## src/rtl/stopwatch_time_counter.sv

```systemverilog
// Stopwatch run control, 100 Hz prescaler and HH:MM:SS.cc BCD counter.
// The lap snapshot and display freeze are built only when STOPWATCH_LAP_EN is defined.
module stopwatch_time_counter #(
  parameter int unsigned CLK_HZ  = 100_000_000,
  parameter int unsigned TICK_HZ = 100,
  parameter int unsigned HR_MAX  = 23
) (
  input  logic       i_clk,
  input  logic       i_rst,
  input  logic       i_start_stop,
  input  logic       i_lap,
  input  logic       i_clear,
  output logic [3:0] o_hr_t,
  output logic [3:0] o_hr_u,
  output logic [3:0] o_min_t,
  output logic [3:0] o_min_u,
  output logic [3:0] o_sec_t,
  output logic [3:0] o_sec_u,
  output logic [3:0] o_cs_t,
  output logic [3:0] o_cs_u,
  output logic       o_running,
  output logic       o_lap_hold,
  output logic       o_wrap
);

  localparam int unsigned DIV = CLK_HZ / TICK_HZ;
  localparam int unsigned PW  = (DIV > 1) ? $clog2(DIV) : 1;
  localparam logic [PW-1:0] PLast = PW'(DIV - 1);
  localparam logic [3:0] HrMaxT = 4'(HR_MAX / 10);
  localparam logic [3:0] HrMaxU = 4'(HR_MAX % 10);

  typedef struct packed {
    logic [3:0] hr_t;
    logic [3:0] hr_u;
    logic [3:0] min_t;
    logic [3:0] min_u;
    logic [3:0] sec_t;
    logic [3:0] sec_u;
    logic [3:0] cs_t;
    logic [3:0] cs_u;
  } digits_t;

  typedef enum logic [1:0] {StIdle, StRun, StPause} state_e;

  state_e         state_q, state_d;
  logic [PW-1:0]  presc_q, presc_d;
  digits_t        cnt_q, cnt_d, adv, disp_d;
  logic           adv_wrap, wrap_d, carry;
  logic           hold_q, hold_d;

`ifdef STOPWATCH_LAP_EN
  digits_t        snap_q, snap_d;
`else
  logic           unused_lap;
  assign unused_lap = i_lap;
`endif

  // Count value one tick ahead; only used when the prescaler is at its last step.
  always_comb begin
    adv      = cnt_q;
    adv_wrap = 1'b0;
    carry    = (presc_q == PLast);
    if (carry) begin
      if (adv.cs_u == 4'd9) adv.cs_u = '0;
      else begin adv.cs_u = adv.cs_u + 4'd1; carry = 1'b0; end
    end
    if (carry) begin
      if (adv.cs_t == 4'd9) adv.cs_t = '0;
      else begin adv.cs_t = adv.cs_t + 4'd1; carry = 1'b0; end
    end
    if (carry) begin
      if (adv.sec_u == 4'd9) adv.sec_u = '0;
      else begin adv.sec_u = adv.sec_u + 4'd1; carry = 1'b0; end
    end
    if (carry) begin
      if (adv.sec_t == 4'd5) adv.sec_t = '0;
      else begin adv.sec_t = adv.sec_t + 4'd1; carry = 1'b0; end
    end
    if (carry) begin
      if (adv.min_u == 4'd9) adv.min_u = '0;
      else begin adv.min_u = adv.min_u + 4'd1; carry = 1'b0; end
    end
    if (carry) begin
      if (adv.min_t == 4'd5) adv.min_t = '0;
      else begin adv.min_t = adv.min_t + 4'd1; carry = 1'b0; end
    end
    if (carry) begin
      if (adv.hr_t == HrMaxT && adv.hr_u == HrMaxU) begin
        adv.hr_t = '0;
        adv.hr_u = '0;
        adv_wrap = 1'b1;
      end else if (adv.hr_u == 4'd9) begin
        adv.hr_u = '0;
        adv.hr_t = adv.hr_t + 4'd1;
      end else begin
        adv.hr_u = adv.hr_u + 4'd1;
      end
    end
  end

  always_comb begin
    state_d = state_q;
    presc_d = presc_q;
    cnt_d   = cnt_q;
    hold_d  = hold_q;
    wrap_d  = 1'b0;
`ifdef STOPWATCH_LAP_EN
    snap_d  = snap_q;
`endif
    // The count advances on every RUN edge, including the edge that pauses.
    if (state_q == StRun) begin
      presc_d = (presc_q == PLast) ? '0 : presc_q + 1'b1;
      cnt_d   = adv;
      wrap_d  = adv_wrap;
    end
    unique case (state_q)
      StIdle: begin
        if (i_start_stop) begin
          state_d = StRun;
          presc_d = '0;
        end
      end
      StRun: begin
        if (i_start_stop) begin
          state_d = StPause;
        end
`ifdef STOPWATCH_LAP_EN
        else if (i_lap) begin
          hold_d = ~hold_q;
          if (!hold_q) snap_d = cnt_q;
        end
`endif
      end
      StPause: begin
        if (i_clear) begin
          state_d = StIdle;
          presc_d = '0;
          cnt_d   = '0;
          hold_d  = 1'b0;
`ifdef STOPWATCH_LAP_EN
          snap_d  = '0;
`endif
        end else if (i_start_stop) begin
          state_d = StRun;
        end
`ifdef STOPWATCH_LAP_EN
        else if (i_lap && hold_q) begin
          hold_d = 1'b0;
        end
`endif
      end
      default: state_d = StIdle;
    endcase
`ifdef STOPWATCH_LAP_EN
    disp_d = hold_d ? snap_d : cnt_d;
`else
    disp_d = cnt_d;
`endif
  end

  always_ff @(posedge i_clk) begin
    if (i_rst) begin
      state_q    <= StIdle;
      presc_q    <= '0;
      cnt_q      <= '0;
      hold_q     <= 1'b0;
`ifdef STOPWATCH_LAP_EN
      snap_q     <= '0;
`endif
      {o_hr_t, o_hr_u, o_min_t, o_min_u, o_sec_t, o_sec_u, o_cs_t, o_cs_u} <= '0;
      o_running  <= 1'b0;
      o_lap_hold <= 1'b0;
      o_wrap     <= 1'b0;
    end else begin
      state_q    <= state_d;
      presc_q    <= presc_d;
      cnt_q      <= cnt_d;
      hold_q     <= hold_d;
`ifdef STOPWATCH_LAP_EN
      snap_q     <= snap_d;
`endif
      {o_hr_t, o_hr_u, o_min_t, o_min_u, o_sec_t, o_sec_u, o_cs_t, o_cs_u} <= disp_d;
      o_running  <= (state_d == StRun);
      o_lap_hold <= hold_d;
      o_wrap     <= wrap_d;
    end
  end

endmodule

```

## config.mk

```make
export PLATFORM = asap7
export DESIGN_NAME = stopwatch_time_counter
export DESIGN_NICKNAME = d
export VERILOG_FILES = /design/src/rtl/stopwatch_time_counter.sv
export SDC_FILE = /design/constraint.sdc
export NUM_CORES = 1
export LEC_CHECK = 0
export ABC_AREA = 1
export BUFFER_PORTS_ARGS = -buffer_cell BUFx4_ASAP7_75t_R
export CAP_MARGIN = 20
export CORE_UTILIZATION = 40
export CORNER = BC
export DETAILED_ROUTE_END_ITERATION = 12
export MAX_ROUTING_LAYER = M5
export PLACE_DENSITY = 0.64
export SLEW_MARGIN = 20
export SYNTH_ARGS = -nofsm -noshare
export SYNTH_HDL_FRONTEND = slang
export SYNTH_SLANG_ARGS = --single-unit
```

## constraint.sdc

```tcl
# times in ps, capacitances in fF
create_clock -name i_clk -period 295 [get_ports i_clk]
set_input_delay 59 -clock i_clk [delete_from_list [all_inputs] [get_ports i_clk]]
set_output_delay 59 -clock i_clk [all_outputs]
set_load 10 [all_outputs]
```

==> results.txt, run 1 <==
----------------------------------------------------
[Outcome]
  Status ... completed

[Global routing]
  Global-route wire length before repair ... approximately 1.4 mm
  Maximum number of pins on one net before global-route repair ... 24
  Via count of the first global-routing pass ... 3161
  Total grt overflow ... 0
  Global-route total usage across every layer ... under 10%

[CTS]
  Clk Tree Root Cell ... BUFx4
  Total of hold buffers inserted after clock tree synthesis ... 0
  CTS Buffer Depth ... 2
  Count of instances resized after the clock tree is built ... 0
  Num CTS Buffers ... 5
  Htree depth ... 2
  Clock network latency to the later pin of the worst-skew pair ... 46 ps
  Clock net sink count ... between 50 and 60
  CTS tree ... built
  Buffers inserted during post-CTS setup optimization ... 0
  Post-CTS clock slew at the launch and capture registers of the worst setup and hold paths ... 23 ps

[Power and ir drop]
  Leak pwr ... around 34 nW
  Power density normalized to cell area ... approximately 9000 nW/um2
  Sequential share of power ... a little under three fifths
  Combinational share of power ... approximately 9.0%
  IR Drop Worst-Case VDD ... between 0.004 and 0.005 V
  Net switching share of the total power ... a little over a quarter
  Total net switching power ... ~0.13 mW
  Pint ... between 0.3 and 0.4 mW
  Portion of total power attributed to the clock network ... between 30% and 40%

[Die]
  Core Box Area ... roughly 120 um2
  Number of I/O pins ... 40
  Width of the die ... 13.2 um
  Die Footprint ... 174 um2
  Die height ... 13.2 um
  Initial standard-cell utilization of the core ... 40.6%
  Row count ... 41

[Place]
  DP Area ... 55.3 um2
  Cell count after placement ... about 530
  Place WS ... between 20 and 30 ps
  PortBufs ... 37
  Gp weighted congestion ... 0.566
  Final HPWL from detailed placement ... approximately 650 um

[STA]
  Setup ws final ... 46.8 ps
  Upper clock frequency limit ... 4.03 GHz
  Final setup violating endpoints ... 0
  Fraction of the cycle the final worst path needs ... roughly 84%
  Final worst path period need ... about 250 ps
  Worst slew margin relative to its limit ... about four fifths
  Final Max Slew Viols ... 0
  Slew at the pin closest to its max-slew limit ... 57.7 ps
  Post-Route Setup TNS ... 0 ps
  Worst Skew ... around 3.4 ps
  Final-report hold violation count ... 0
  Setup repair after global routing missed its margin ... false

[Critical path]
  Start-to-end type of the worst setup path ... reg2reg
  End of the worst register-to-register path ... presc_q[8]
  Largest fanout of any net on the critical path ... 15
  Arr. time, crit path ... about 290 ps
  Cells on worst reg2reg path ... 8
  Reg2reg setup slack ... about 47 ps
  Worst reg2reg path startpoint ... state_q[0]
  Critical path startpoint category ... flop
  Crit end category ... flop
  End of the critical path ... presc_q[8]
  Launch point of the worst path ... state_q[0]
  Endpoint required time on the critical path ... 333 ps

[Worst hold path]
  Class of the tightest hold or removal check ... in2reg
  Number of instances on the worst hold path ... 2

[Yosys]
  Cell area after technology mapping ... about 50 um2
  Syn Inst Count ... 415
  Post-synth top flop ... DFFHQNx1
  Post-synthesis net count ... 420
  FFs w/ async S/R, synth ... 0%
  Most frequent cells after synthesis ... INVx1, NOR2x1, DFFHQNx1, NAND2x1, AND3x1
  Post-synthesis average cell area ... around 0.12 um2
  Most frequently used cell type in the post-synthesis netlist ... INVx1
  Warnings from Yosys ... 1
  Top cell type by total area after synthesis ... DFFHQNx1
  Flop and latch count out of synthesis ... 55
  Proportion of synthesized chip area in sequential cells ... between 30 and 40%
  Synth unique cells ... 38
  Dominant cells by area after synthesis ... DFFHQNx1, NOR2x1, NAND2x1
  Area share of the leading cell type in the synthesized netlist ... approximately a third

[Detailed routing]
  Drt first pass iters ... 3
  DR WL/cell ... 1.55 um
  Drc violations ... 0
  Detailed router's first-iteration violation count ... 50
  Total wire length after detailed routing ... ~800 um
  Post-detailed-route count of antenna-violating nets ... 0
  Vias post-DR ... 3269
  DR vias/cell ... roughly 6.1

[Cells and area]
  Area growth from synthesis to final layout ... 12.5%
  Nets ... roughly 460
  Finished Cell Area ... roughly 56 um2
  Fraction of final layout cells with drive strength greater than 1 ... approximately 28%
  Ant diodes ... 0
  Fillers ... slightly below 700
  Count of non-filler cells in the finished layout ... around 530

[Run]
  Count of maximum capacitance violations ... 0

----------------------------------------------------
## critical path, cell delays in order, from the launching register on
cell,delay [ps]
DFFHQNx1,58
AND3x1,26
NOR2x1,14
INVx2,19
AO21x1,33
NOR2x2,30
INVx1,27
NOR2x1,11
OA21x2,17
## cell usage in the layout (no fill, tap or decap), types with 2 or more instances in the layout
| cell type | instances |
|---|---|
| DFFHQNx1 | 55 |
| XOR2x2 | 2 |
| OR4x1 | 4 |
| XNOR2x2 | 2 |
| AOI21x1 | 14 |
| NOR3x2 | 2 |
| NOR2x1 | 58 |
| NOR2x2 | 9 |
| AOI211x1 | 2 |
| NOR3x1 | 5 |
| OR5x1 | 2 |
| INVx1 | 67 |
| BUFx3 | 2 |
| AND3x1 | 23 |
| NAND3x2 | 4 |
| OAI21x1 | 18 |
| AO21x1 | 14 |
| NAND3x1 | 10 |
| OA211x2 | 6 |
| NAND2x2 | 5 |
| AND2x2 | 18 |
| AND4x1 | 10 |
| NAND2x1 | 36 |
| OA21x2 | 20 |
| INVx2 | 8 |
| BUFx4 | 42 |
## worst min path at each step
stage / from / to
after floorplan: cnt_q[3] / cnt_q[3]
after global placement: cnt_q[3] / cnt_q[3]
after detailed placement: cnt_q[3] / cnt_q[3]
after CTS: i_start_stop / state_q[1]
after global routing: i_start_stop / state_q[1]
final: i_start_stop / state_q[1]
## layout make-up
type | count | area (um2) | area share, %
multi-input cells | 272 | 29.4 | 52.3
flip-flops and latches | 55 | 16.0 | 28.5
repair buffers | 39 | 3.95 | 7.02
inverters | 76 | 3.51 | 6.25
well taps | 82 | 2.39 | 4.25
clock buffers | 6 | 0.744 | 1.32
clock inverters | 2 | 0.175 | 0.311
tie cells | 1 | 0.0437 | 0.0778
## logic make-up after synthesis
kind of cell	after synthesis	synth area share, %
AOI/OAI and AO/OA	77	17.0
xor gates and xnor gates	4	1.28
buffers and inverters	87	9.04
DFF	55	32.1
other	1	0.0875
and+or+nand+nor	191	40.5
## per-stage QoR
| stage | utilization, % | power (mW) | hold WS, ps |
|---|---|---|---|
| after global placement | 44.9 | 0.341 | 42.1 |
| after detailed placement | 44.9 | 0.341 | 42.8 |
| after global routing | 45.7 | 0.508 | 33.1 |
| after floorplan | - | 0.335 | 40.6 |
| after CTS | 45.7 | 0.498 | 33.5 |
| final | 45.7 | 0.496 | 34.1 |
## state kept, by name, summed over array words and instances, names as in the netlist
signal   count
presc_q     20
state_q      2
o_wrap       1
cnt_q       32
## routing by layer
metal,global-route usage [%],vias up,routed length [um]
M2,14.3,1745,366
M1,-,1394,-
M7,-,-,0
M4,1.69,24,42
M3,11.8,106,392
M5,1.73,0,23
M6,-,0,0
## power groups by stage
stage | clock, mW | combinational, mW | sequential [mW]
6_report | 0.167 | 0.0446 | 0.285
5_1_grt | 0.177 | 0.0466 | 0.285
4_1_cts | 0.169 | 0.0451 | 0.285
3_5_place_dp | 0 | 0.0449 | 0.296
3_3_place_gp | 0 | 0.0446 | 0.296
2_1_floorplan | 0 | 0.0398 | 0.295
Note: power is estimated with default switching activity, not from simulation.
==> run 2: changes to the inputs <==
==> constraint.sdc (replaced) <==
# times in ps, capacitances in fF
create_clock -name i_clk -period 250 [get_ports i_clk]
set_input_delay 50 -clock i_clk [delete_from_list [all_inputs] [get_ports i_clk]]
set_output_delay 50 -clock i_clk [all_outputs]
set_load 10 [all_outputs]
==> results.txt, run 2 (synthesized netlist as in run 1, its figures left out) <==
----------------------------------------------------
[Outcome]
  Status ... completed

[Critical path]
  Crit end category ... flop
  Start-to-end type of the worst setup path ... reg2reg
  Endpoint required time on the critical path ... 288 ps (-46 ps)
  Critical path startpoint category ... flop
  Arr. time, crit path ... 268 ps (-19 ps)
  Cells on worst reg2reg path ... 9 (+1)
  Largest fanout of any net on the critical path ... 4 (-11)

[Detailed routing]
  Sum of routed wire segments on M2 ... 371 um (+1.4%)
  Drt first pass iters ... 4 (+1)
  M3 layer wire length in the routed design ... 419 um (+6.9%)
  DR WL/cell ... 1.56 um (+0.99%)
  WL M4 ... 36 um (-14%)
  Drc violations ... 0 (unchanged)
  DR vias/cell ... 6.12 (-0.20%)
  Total wire length after detailed routing ... 854 um (+3.6%)
  Post-detailed-route count of antenna-violating nets ... 0 (unchanged)
  Detailed router's first-iteration violation count ... 67 (+34%)
  Vias post-DR ... 3348 (+2.4%)

[Worst hold path]
  Number of instances on the worst hold path ... 2 (unchanged)
  Class of the tightest hold or removal check ... in2reg

[STA]
  Worst slew margin relative to its limit ... 81.3% (-0.69 points)
  Final-report hold violation count ... 0 (unchanged)
  Final setup violating endpoints ... 0 (unchanged)
  Upper clock frequency limit ... 4.35 GHz (+7.9%)
  Final worst path period need ... 230 ps (-18.1 ps)
  Worst Skew ... 4.67 ps (+1.32 ps)
  Final hold slack ... 25.8 ps (-8.29 ps)
  Final Max Slew Viols ... 0 (unchanged)
  Setup ws final ... 19.9 ps (-26.9 ps)
  Slew at the pin closest to its max-slew limit ... 59.9 ps (+2.20 ps)
  Setup repair after global routing missed its margin ... false
  Fraction of the cycle the final worst path needs ... 92.1% (+7.9 points)
  Post-Route Setup TNS ... 0 ps (unchanged)

[Cells and area]
  Flip-flop count of the largest register, all copies and words added ... 32 (unchanged)
  Largest register by flop count ... cnt_q
  Leading cell type in the layout, fill and taps excluded ... INVx1
  Nets ... 470 (+3.3%)
  Fraction of final layout cells with drive strength greater than 1 ... 30.3% (+2.2 points)
  Most frequent cells in the layout ... INVx1, NOR2x1, DFFHQNx1
  Final Util ... 46.6% (+0.90 points)
  Count of non-filler cells in the finished layout ... 547 (+2.6%)
  Ant diodes ... 0 (unchanged)
  Finished Cell Area ... 57.4 um2 (+2.0%)
  Regs by FF count ... cnt_q x32, presc_q x20, state_q x2
  Area growth from synthesis to final layout ... 14.7%

[CTS]
  Total of hold buffers inserted after clock tree synthesis ... 0 (unchanged)
  CTS tree ... built
  Htree depth ... 2 (unchanged)
  CTS Buffer Depth ... 2 (unchanged)
  Clk Tree Root Cell ... BUFx4
  Buffers inserted during post-CTS setup optimization ... 0 (unchanged)
  Count of instances resized after the clock tree is built ... 0 (unchanged)
  Num CTS Buffers ... 5 (unchanged)
  Clock network latency to the later pin of the worst-skew pair ... 47 ps (about the same)
  Clock net sink count ... 55 (unchanged)
  Post-CTS clock slew at the launch and capture registers of the worst setup and hold paths ... 22 ps (about the same)

[Power and ir drop]
  Total power of the final layout ... 0.555 mW (+12%)
  Power density normalized to cell area ... 9670 nW/um2 (+9.6%)
  IR Drop Worst-Case VDD ... 0.00451 V (-3.4%)
  Leak pwr ... 35.5 nW (+5.4%)

[Place]
  Final HPWL from detailed placement ... 685 um (+5.5%)
  DP Area ... 56.7 um2 (+2.5%)
  PortBufs ... 37 (unchanged)
  Place WS ... 17.4 ps (-12.2 ps)
  Gp weighted congestion ... 0.561 (-0.94%)
  Cell count after placement ... 540 (+2.9%)

[Die]
  Width of the die ... 13.2 um (unchanged)
  Initial standard-cell utilization of the core ... 40.6% (unchanged)
  Core Box Area ... 123 um2 (unchanged)
  Number of I/O pins ... 40 (unchanged)
  Die height ... 13.2 um (unchanged)
  Row count ... 41 (unchanged)
  Die Footprint ... 174 um2 (unchanged)

[Global routing]
  Global-route wire length before repair ... 1.43 mm (+0.56%)
  M2 routing resource usage after global routing ... 14.1% (-0.20 points)
  GR Layer Usage M4 ... 1.42% (-0.27 points)
  Global-route total usage across every layer ... 8.01% (+0.14 points)
  M3 Usage GRT ... 12.4% (+0.59 points)
  Via count of the first global-routing pass ... 3270 (+3.4%)
  Total grt overflow ... 0 (unchanged)
  Highest-utilization routing layer at the global route stage ... M2
  Maximum number of pins on one net before global-route repair ... 24 (unchanged)

[Run]
  Count of maximum capacitance violations ... 0 (unchanged)

----------------------------------------------------
## run 2: cell types whose count changed in the layout (fill, tap and decap cells not counted)
| cell | change |
|---|---|
| BUFx12 | -1 |
| BUFx2 | +1 |
| BUFx3 | +14 |
| BUFx6f | +1 |
| INVx5 | -1 |
## run 2: worst paths after layout
| check | startpoint | endpoint | slack (ps) |
|---|---|---|---|
| worst max-delay path | presc_q[0] | presc_q[17] | 20 |
| worst min-delay path | i_start_stop | state_q[1] | 26 |
| worst max register to register | presc_q[0] | presc_q[17] | 20 |
| worst min register to register | cnt_q[3] | cnt_q[3] | 44 |
## run 2: critical path, cell delays in order (launching register included)
cell	delay (ps)
DFFHQNx1	49
NOR2x1	22
NAND2x1	23
NOR2x2	17
NAND2x2	17
NOR2x2	16
NAND3x2	18
NOR3x2	17
NAND3x2	17
AND3x2	23
## run 2: cell type report
cell class                      count  area (um2)
Fill cell                         666        65.8
Multi-Input combinational cell    272        29.4
Sequential cell                    55        16.0
Timing Repair Buffer               54        5.32
Inverter                           76        3.51
Tap cell                           82        2.39
Clock buffer                        6       0.583
Clock inverter                      1      0.0729
Tie cell                            1      0.0437
## run 2: routing by layer
layer / vias to the layer above / part of all wire [%]
M6: 0 / 0
M5: 0 / 3.2
M7: - / 0
M3: 108 / 49
M4: 27 / 4.2
M2: 1789 / 43
M1: 1424 / -
## run 2: power breakdown
part / switching [mW] / internal, mW
clock: 0.107 / 0.0559
sequential: 0.00322 / 0.332
combinational: 0.0340 / 0.0221
==> run 3: changes to the inputs <==
==> constraint.sdc (replaced) <==
# times in ps, capacitances in fF
create_clock -name i_clk -period 260 [get_ports i_clk]
set_input_delay 26 -clock i_clk [delete_from_list [all_inputs] [get_ports i_clk]]
set_output_delay 26 -clock i_clk [all_outputs]
set_load 10 [all_outputs]
==> results.txt, run 3 (synthesized netlist as in run 1, its figures left out) <==
----------------------------------------------------
[Detailed routing]
  Total wire length after detailed routing ... 840 um (-1.6%)
  DR WL/cell ... 1.54 um (-1.3%)
  Post-detailed-route count of antenna-violating nets ... 0 (unchanged)
  Drt first pass iters ... 3 (-1)
  Detailed router's first-iteration violation count ... 66 (-1.5%)
  Vias post-DR ... 3344 (-0.12%)
  Drc violations ... 0 (unchanged)
  DR vias/cell ... 6.14 (+0.25%)

[CTS]
  Num CTS Buffers ... 5 (unchanged)
  Clk Tree Root Cell ... BUFx4
  CTS Buffer Depth ... 2 (unchanged)
  Clock network latency to the later pin of the worst-skew pair ... 46 ps (about the same)
  Clock net sink count ... 55 (unchanged)
  Htree depth ... 2 (unchanged)
  CTS tree ... built
  Post-CTS clock slew at the launch and capture registers of the worst setup and hold paths ... 23 ps (about the same)

[Critical path]
  Start-to-end type of the worst setup path ... reg2reg
  Critical path startpoint category ... flop
  Largest fanout of any net on the critical path ... 10 (+6)
  Crit end category ... flop
  Arr. time, crit path ... 272 ps (+4 ps)
  Endpoint required time on the critical path ... 294 ps (+7 ps)

[Power and ir drop]
  Power density normalized to cell area ... 10400 nW/um2 (+7.4%)
  Total power of the final layout ... 0.598 mW (+7.8%)
  IR Drop Worst-Case VDD ... 0.00571 V (+27%)
  Leak pwr ... 35.6 nW (+0.15%)

[STA]
  Final-report hold violation count ... 0 (unchanged)
  Upper clock frequency limit ... 4.21 GHz (-3.0%)
  Worst Skew ... 3.06 ps (-1.61 ps)
  Final setup violating endpoints ... 0 (unchanged)
  Setup repair after global routing missed its margin ... false
  Final worst path period need ... 237 ps (+7.13 ps)
  Fraction of the cycle the final worst path needs ... 91.3% (-0.80 points)
  Final Max Slew Viols ... 0 (unchanged)
  Worst slew margin relative to its limit ... 81.3% (about the same)
  Slew at the pin closest to its max-slew limit ... 59.9 ps (-0.0192 ps)
  Final hold slack ... 5.57 ps (-20.2 ps)
  Post-Route Setup TNS ... 0 ps (unchanged)

[Cells and area]
  Largest register by flop count ... cnt_q
  Ant diodes ... 0 (unchanged)
  Flip-flop count of the largest register, all copies and words added ... 32 (unchanged)
  Finished Cell Area ... 57.6 um2 (+0.41%)
  Nets ... 467 (-0.64%)
  Fraction of final layout cells with drive strength greater than 1 ... 30.0% (-0.30 points)
  Leading cell type in the layout, fill and taps excluded ... INVx1
  Most frequent cells in the layout ... INVx1, NOR2x1, DFFHQNx1
  Sequential cell area ... 16.0 um2 (unchanged)
  Area growth from synthesis to final layout ... 15.2%
  Regs by FF count ... cnt_q x32, presc_q x20, state_q x2
  Multi-input gate area ... 29.4 um2 (unchanged)
  Fillers ... 655 (-1.7%)

[Die]
  Core Box Area ... 123 um2 (unchanged)
  Row count ... 41 (unchanged)
  Die Footprint ... 174 um2 (unchanged)
  Initial standard-cell utilization of the core ... 40.6% (unchanged)
  Width of the die ... 13.2 um (unchanged)
  Die height ... 13.2 um (unchanged)
  Number of I/O pins ... 40 (unchanged)

[Place]
  Final HPWL from detailed placement ... 672 um (-2.0%)
  PortBufs ... 37 (unchanged)
  Gp weighted congestion ... 0.566 (+1.0%)
  DP Area ... 56.4 um2 (-0.62%)

[Global routing]
  Maximum number of pins on one net before global-route repair ... 24 (unchanged)
  M3 Usage GRT ... 12.0% (-0.42 points)
  GR Layer Usage M4 ... 1.58% (+0.16 points)
  Global-route wire length before repair ... 1.42 mm (-0.56%)
  Global-route total usage across every layer ... 8.09% (+0.084 points)
  Highest-utilization routing layer at the global route stage ... M2
  Total grt overflow ... 0 (unchanged)
  Via count of the first global-routing pass ... 3193 (-2.4%)
  M2 routing resource usage after global routing ... 14.3% (+0.19 points)

[Worst hold path]
  Class of the tightest hold or removal check ... in2reg

[Run]
  Count of maximum capacitance violations ... 0 (unchanged)

[Outcome]
  Status ... completed

----------------------------------------------------
-- run 3: worst paths after layout --
check	start	endpoint	slack, ps	cells after the start
worst max-delay path	presc_q[9]	cnt_q[26]	23	10
worst max register to register	presc_q[9]	cnt_q[26]	23	10
worst min-delay path	i_rst	cnt_q[29]	6	4
worst min register to register	cnt_q[3]	cnt_q[3]	44	1
-- run 3: cell type report --
cell class                      instances  area share, %
Clock inverter                          1          0.177
Inverter                               76           6.10
Clock buffer                            7           1.85
Tie cell                                1         0.0759
Sequential cell                        55           27.8
Tap cell                               82           4.15
Multi-Input combinational cell        272           51.0
Timing Repair Buffer                   51           8.76
-- run 3: layer usage --
layer  wire length, um  vias up
M4                  39       27
M6                   0        0
M2                 366     1790
M7                   0        -
M1                   -     1419
M5                  30        0
M3                 404      108
-- run 3: where the power goes --
group | total (mW) | switching, mW | internal, mW
Sequential | 0.322 | 0.00300 | 0.319
Combinational | 0.0544 | 0.0328 | 0.0215
Clock | 0.221 | 0.111 | 0.110
Total | 0.598 | 0.147 | 0.451
-- run 3: timing repair --
item | CTS | global route
endpoints found under the hold margin | 1 | 0
hold buffers | 1 | 0
gates resized for setup | 0 | 0
setup buffers | 0 | 0
-- run 3: through the flow --
stage | util, % | std cells | worst slack, ps
after detailed placement | 45.8 | 536 | 19.5
after global routing | 46.8 | 545 | 8.97
after floorplan | - | 415 | 16.6
final | 46.8 | 545 | 22.7
after CTS | 46.8 | 545 | 21.9
after global placement | 45.8 | 536 | 21.3
-- run 3: worst max-delay path: stages, from the launching register on --
cell	delay, ps
DFFHQNx1	44
INVx2	15
NAND2x1	16
NOR2x1	13
NAND2x1	14
NOR2x2	17
NAND3x2	23
NOR3x2	22
NAND3x2	29
NAND2x1	18
OAI22x1	10
